**src/rtl/dot_accumulator_pkg.sv**
```systemverilog
// Shared types and helpers for the dot-product accumulator back end.
// Holds the collect/present state encoding and the counter width helper.
package dot_accumulator_pkg;

    typedef enum logic {
        ST_ACC  = 1'b0,
        ST_HOLD = 1'b1
    } state_t;

    // Counter width for TERMS products; a single-bit counter is the floor.
    function automatic int count_width(input int terms);
        return (terms > 1) ? $clog2(terms) : 1;
    endfunction

endpackage

```
**src/rtl/sat_add.sv**
```systemverilog
// Combinational saturating signed add: acc + sext(addend), clamped to ACC_W bits.
// sat flags that the clamp was applied on this step.
module sat_add #(
    parameter int IN_W  = 8,
    parameter int ACC_W = 10
) (
    input  logic [ACC_W-1:0] acc,
    input  logic [IN_W-1:0]  addend,
    output logic [ACC_W-1:0] sum,
    output logic             sat
);

    logic [ACC_W:0] acc_ext;
    logic [ACC_W:0] add_ext;
    logic [ACC_W:0] s;

    assign acc_ext = {acc[ACC_W-1], acc};
    assign add_ext = {{(ACC_W + 1 - IN_W){addend[IN_W-1]}}, addend};
    assign s       = acc_ext + add_ext;

    // One guard bit holds the exact sum; disagreement with the sign bit means out of range.
    always_comb begin
        sat = (s[ACC_W] != s[ACC_W-1]);
        sum = s[ACC_W-1:0];
        if (sat) begin
            sum = s[ACC_W] ? {1'b1, {(ACC_W-1){1'b0}}} : {1'b0, {(ACC_W-1){1'b1}}};
        end
    end

endmodule

```
**src/rtl/dot_accumulator.sv**
```systemverilog
// MAC back end: accumulates TERMS signed products into a saturating dot-product and
// presents it on a valid/ready output until taken.
module dot_accumulator
    import dot_accumulator_pkg::*;
#(
    parameter int INPUTSIZE = 4,
    parameter int TERMS     = 4,
    parameter int ACCSIZE   = 2 * INPUTSIZE + 2
) (
    input  logic                   clk,
    input  logic                   rst,
    input  logic                   in_valid,
    output logic                   in_ready,
    input  logic [2*INPUTSIZE-1:0] prod,
    output logic                   out_valid,
    input  logic                   out_ready,
    output logic [ACCSIZE-1:0]     acc,
    output logic                   ovf,
    output logic                   ZF
);

    localparam int PROD_W = 2 * INPUTSIZE;
    localparam int CNT_W  = count_width(TERMS);
    localparam logic [CNT_W-1:0] LAST = CNT_W'(TERMS - 1);

    // Handshake: a beat transfers on a cycle where valid and ready are both high;
    // ready never depends on valid, and both sides are decoded purely from state.
    state_t             state;
    logic [CNT_W-1:0]   count;
    logic [ACCSIZE-1:0] next_sum;
    logic               next_sat;

    sat_add #(
        .IN_W  (PROD_W),
        .ACC_W (ACCSIZE)
    ) u_sat_add (
        .acc    (acc),
        .addend (prod),
        .sum    (next_sum),
        .sat    (next_sat)
    );

    always_ff @(posedge clk or posedge rst) begin
        if (rst) begin
            state <= ST_ACC;
            count <= '0;
            acc   <= '0;
            ovf   <= 1'b0;
        end else begin
            case (state)
                ST_ACC: begin
                    if (in_valid) begin
                        acc <= next_sum;
                        if (next_sat) ovf <= 1'b1;
                        if (count == LAST) begin
                            count <= '0;
                            state <= ST_HOLD;
                        end else begin
                            count <= count + CNT_W'(1);
                        end
                    end
                end
                ST_HOLD: begin
                    if (out_ready) begin
                        state <= ST_ACC;
                        count <= '0;
                        acc   <= '0;
                        ovf   <= 1'b0;
                    end
                end
                default: state <= ST_ACC;
            endcase
        end
    end

    assign in_ready  = (state == ST_ACC);
    assign out_valid = (state == ST_HOLD);
    assign ZF        = out_valid && (acc == '0);

endmodule

```
**config.mk**
```make
export PLATFORM = ihp-sg13g2
export DESIGN_NAME = dot_accumulator
export DESIGN_NICKNAME = d
export VERILOG_FILES = /design/src/rtl/dot_accumulator_pkg.sv /design/src/rtl/sat_add.sv /design/src/rtl/dot_accumulator.sv
export SDC_FILE = /design/constraint.sdc
export NUM_CORES = 1
export LEC_CHECK = 0
export BUFFER_PORTS_ARGS = -buffer_cell sg13g2_buf_2
export CORE_AREA = 22 22 85 88
export CTS_BUF_LIST = sg13g2_buf_16
export CTS_CLUSTER_SIZE = 7
export DETAILED_ROUTE_END_ITERATION = 8
export DIE_AREA = 0 0 107 110
export PLACE_DENSITY_LB_ADDON = 0.25
export SLEW_MARGIN = 10
export SYNTH_ARGS = -nofsm -noshare
export SYNTH_HDL_FRONTEND = slang
export SYNTH_SLANG_ARGS = --single-unit
export TNS_END_PERCENT = 50
```
**constraint.sdc**
```tcl
create_clock -name clk -period 4.2 [get_ports clk]
set_input_delay 0.63 -clock clk [delete_from_list [all_inputs] [get_ports clk]]
set_output_delay 0.63 -clock clk [all_outputs]
set_load 0.02 [all_outputs]
```
==> metrics.cfg <==
[power]
combPwrFrac=0.409
power.density_nw_per_um2=344
p_leak_nw=118
power_frac_seq=0.418
internal_power_w=0.000516
clkPwrFrac=0.173
p_sw_frac=0.358
p_sw_w=0.000288
ir_drop_v=0.00269

[sta]
slew_violations=0
finalHoldViolations=0
tightest_slew_ns=0.320
setup-tns-final_ns=0
setup_viol=0
relSlewSlack=0.872
clock.fmax_ghz=0.533
rsz0062_at_grt=false
drv_fanout=0
fin_crit_sh=0.447
fin_crit_ns=1.88
clock_skew_ns=0.000886

[logic_synthesis]
synth_area_sq_um=1960
ys_ff_latch=14
avgSynthCellArea_sq_um=13.5
ys_types=28
ys_seq_area_frac=0.349
syn_inst=146
synth-main-ff-cell=dfrbpq_1
ys_warn_count=1
syn-num-nets=158

[clock_network]
cts_setup_buffers=0
clock_sinks=14
path_clk_slew_ns=0.02
clockRootBuffer=buf_16
postCtsHoldBufs=0
cts_max_path_buffers=2
clock_latency_ns=0.12
htreeDepth=1
cts-resized-gates=0
cts_tree=done
cts_buffers=3

[detailed_routing]
drc=0
route.metal4.wl_um=112
wl_per_cell_um=24.5
drt-initial-drc-count=49
wl_um=4310
vias=1115
antenna_left=0
drt-pass1-iter-count=4
metal3WireLength_um=1770
vias_per_cell=6.34
wl_metal2_um=2420

[worst_setup_path]
path_cells=buf_2 -> a22oi_1 -> or4_1 -> a21oi_1 -> o21ai_1 -> a21o_1 -> a21o_1 -> nand4_1
max_stage_delay_ns=0.29
cp_top_family=compound AO/OA/AOI/OAI gates
arrival_ns=1.85
path_buf_inv=1
cp-end-kind=flip-flop
critical_path_class=in2reg
cp_max_fo=6
required_ns=4.18
start_kind=input port
reg2reg_from=acc[1]
cp_slowest_cell=o21ai_1
crit_start=prod[0]
cpMostUsedCell=a21o_1

[die]
die_x_um=107
fp.dieArea_sq_um=11800
die_height_um=110
tap_cells=0
pin_count=26
fp-row-count=17
coreArea_sq_um=4040
start_util=0.486

[grt]
grt-ovfl-total=0
grt_usage=0.0528
antenna_found_initial=0
grt_pass1_vias=1133
grt_pass1_wl_um=7010
grt_max_degree=9

[cells_and_area]
fin_util=0.578
final_area_sq_um=2340
finalNonFillerCells=176
antenna_cells=0
area_growth_syn_to_layout_pct=18.8
layout-drive-gt1-share=0.199
nets=190

[placed_design]
place_hpwl_um=3580
place_congestion=0.503
portBuffers=25
dp.cells=173
detailed_place.area_sq_um=2200

[worst_hold_path]
min_path_type=reg2reg
min-delay-start=ovf

[status]
status=completed

[job]
drv_cap=0

-- registers in the layout, indices dropped and copies added (netlist names) --
register / cells
count: 2
out_valid: 1
ovf: 1
acc: 10
-- power groups by stage --
stage | sequential (W) | clock (W) | combinational, W
global route | 0.000347 | 0.000144 | 0.000367
CTS | 0.000338 | 0.000140 | 0.000332
global placement | 0.000337 | 0 | 0.000324
floorplan | 0.000347 | 0 | 0.000208
detailed placement | 0.000339 | 0 | 0.000330
finish | 0.000336 | 0.000139 | 0.000329
-- metal layers --
metal | up-vias | track usage | share of wire
Metal5 | - | 0 | 0
Metal2 | 495 | 0.139 | 0.56
Metal3 | 30 | 0.0790 | 0.41
Metal4 | 0 | 0 | 0.026
Metal1 | 590 | - | -
-- final cells by class --
type                    count  area, sq um
fillers                   237         1710
multi-input cells         123         1220
flip-flops and latches     14          686
repair buffers             28          249
clock buffers               3          136
inverters                   8         43.5
-- synthesized netlist by cell type (2+ instances only) --
cell type,n,area share
a21o_1,4,0.026
a21oi_1,6,0.028
a221oi_1,2,0.015
a22oi_1,5,0.028
and2_1,3,0.014
and3_1,3,0.019
dfrbpq_1,14,0.35
inv_1,8,0.022
nand2_1,21,0.078
nand2b_1,3,0.014
nand3_1,11,0.051
nand3b_1,3,0.019
nand4_1,3,0.017
nor2_1,11,0.041
nor2b_1,5,0.023
nor4_1,3,0.017
o21ai_1,21,0.097
or2_2,2,0.011
xnor2_1,4,0.030
xor2_1,6,0.044
-- worst register-to-register path: stages (launching register included) --
cell,delay (ns)
dfrbpq_1,0.25
a22oi_1,0.15
or4_1,0.29
a21oi_1,0.10
o21ai_1,0.19
nor3_2,0.18
nand2_2,0.10
buf_1,0.15
nand3_1,0.06
-- worst paths after layout --
| path | slack, ns | depth (start not counted) | endpoint |
|---|---|---|---|
| worst max-delay path | 2.32 | 8 | acc[8] |
| worst max register to register | 2.61 | 8 | acc[5] |
| min in group asynchronous | 0.84 | 2 | out_valid |
| worst min register to register | 0.30 | 2 | ovf |
| max in group asynchronous | 3.06 | 3 | acc[2] |
| worst min-delay path | 0.30 | 2 | ovf |
-- metrics by stage --
step | worst slack (ns) | hold slack [ns] | total power [W]
final | 2.32 | 0.300 | 0.000804
after global routing | 2.24 | 0.320 | 0.000858
after CTS | 2.34 | 0.303 | 0.000810
after detailed placement | 2.24 | 0.296 | 0.000669
after global placement | 2.24 | 0.289 | 0.000660
after floorplan | 2.47 | 0.273 | 0.000555
-- cells in the final DEF, fill, tap and decap left out --
cell type	synthesis	final
buf_16	0	3
or4_1	1	1
nor2_1	11	11
a21oi_1	6	6
a21oi_2	1	1
xnor2_1	4	4
nor4_1	3	3
xor2_1	6	6
nand4_1	3	3
a22oi_1	5	5
and4_2	1	1
buf_2	0	25
a221oi_1	2	2
and2_1	3	3
nand3_1	11	11
or2_2	2	2
nand2_1	21	21
o21ai_1	21	21
buf_1	0	3
nor2_2	1	1
nor3_2	1	1
nand2_2	1	1
dfrbpq_1	14	14
nand2b_1	3	3
inv_1	8	8
and3_1	3	3
mux2_1	1	1
nor2b_1	5	5
a21o_1	4	4
nand3b_1	3	3
-- cells by family after synthesis --
| logic type | after synthesis | synth area share |
|---|---|---|
| AND/OR/NAND/NOR | 73 | 0.338 |
| multiplexers | 1 | 0.00923 |
| XOR/XNOR | 10 | 0.0739 |
| AO/OA/AOI/OAI | 39 | 0.200 |
| flip-flops | 14 | 0.349 |
| buffers and inverters | 9 | 0.0296 |
Note: power is estimated with default switching activity, not from simulation.
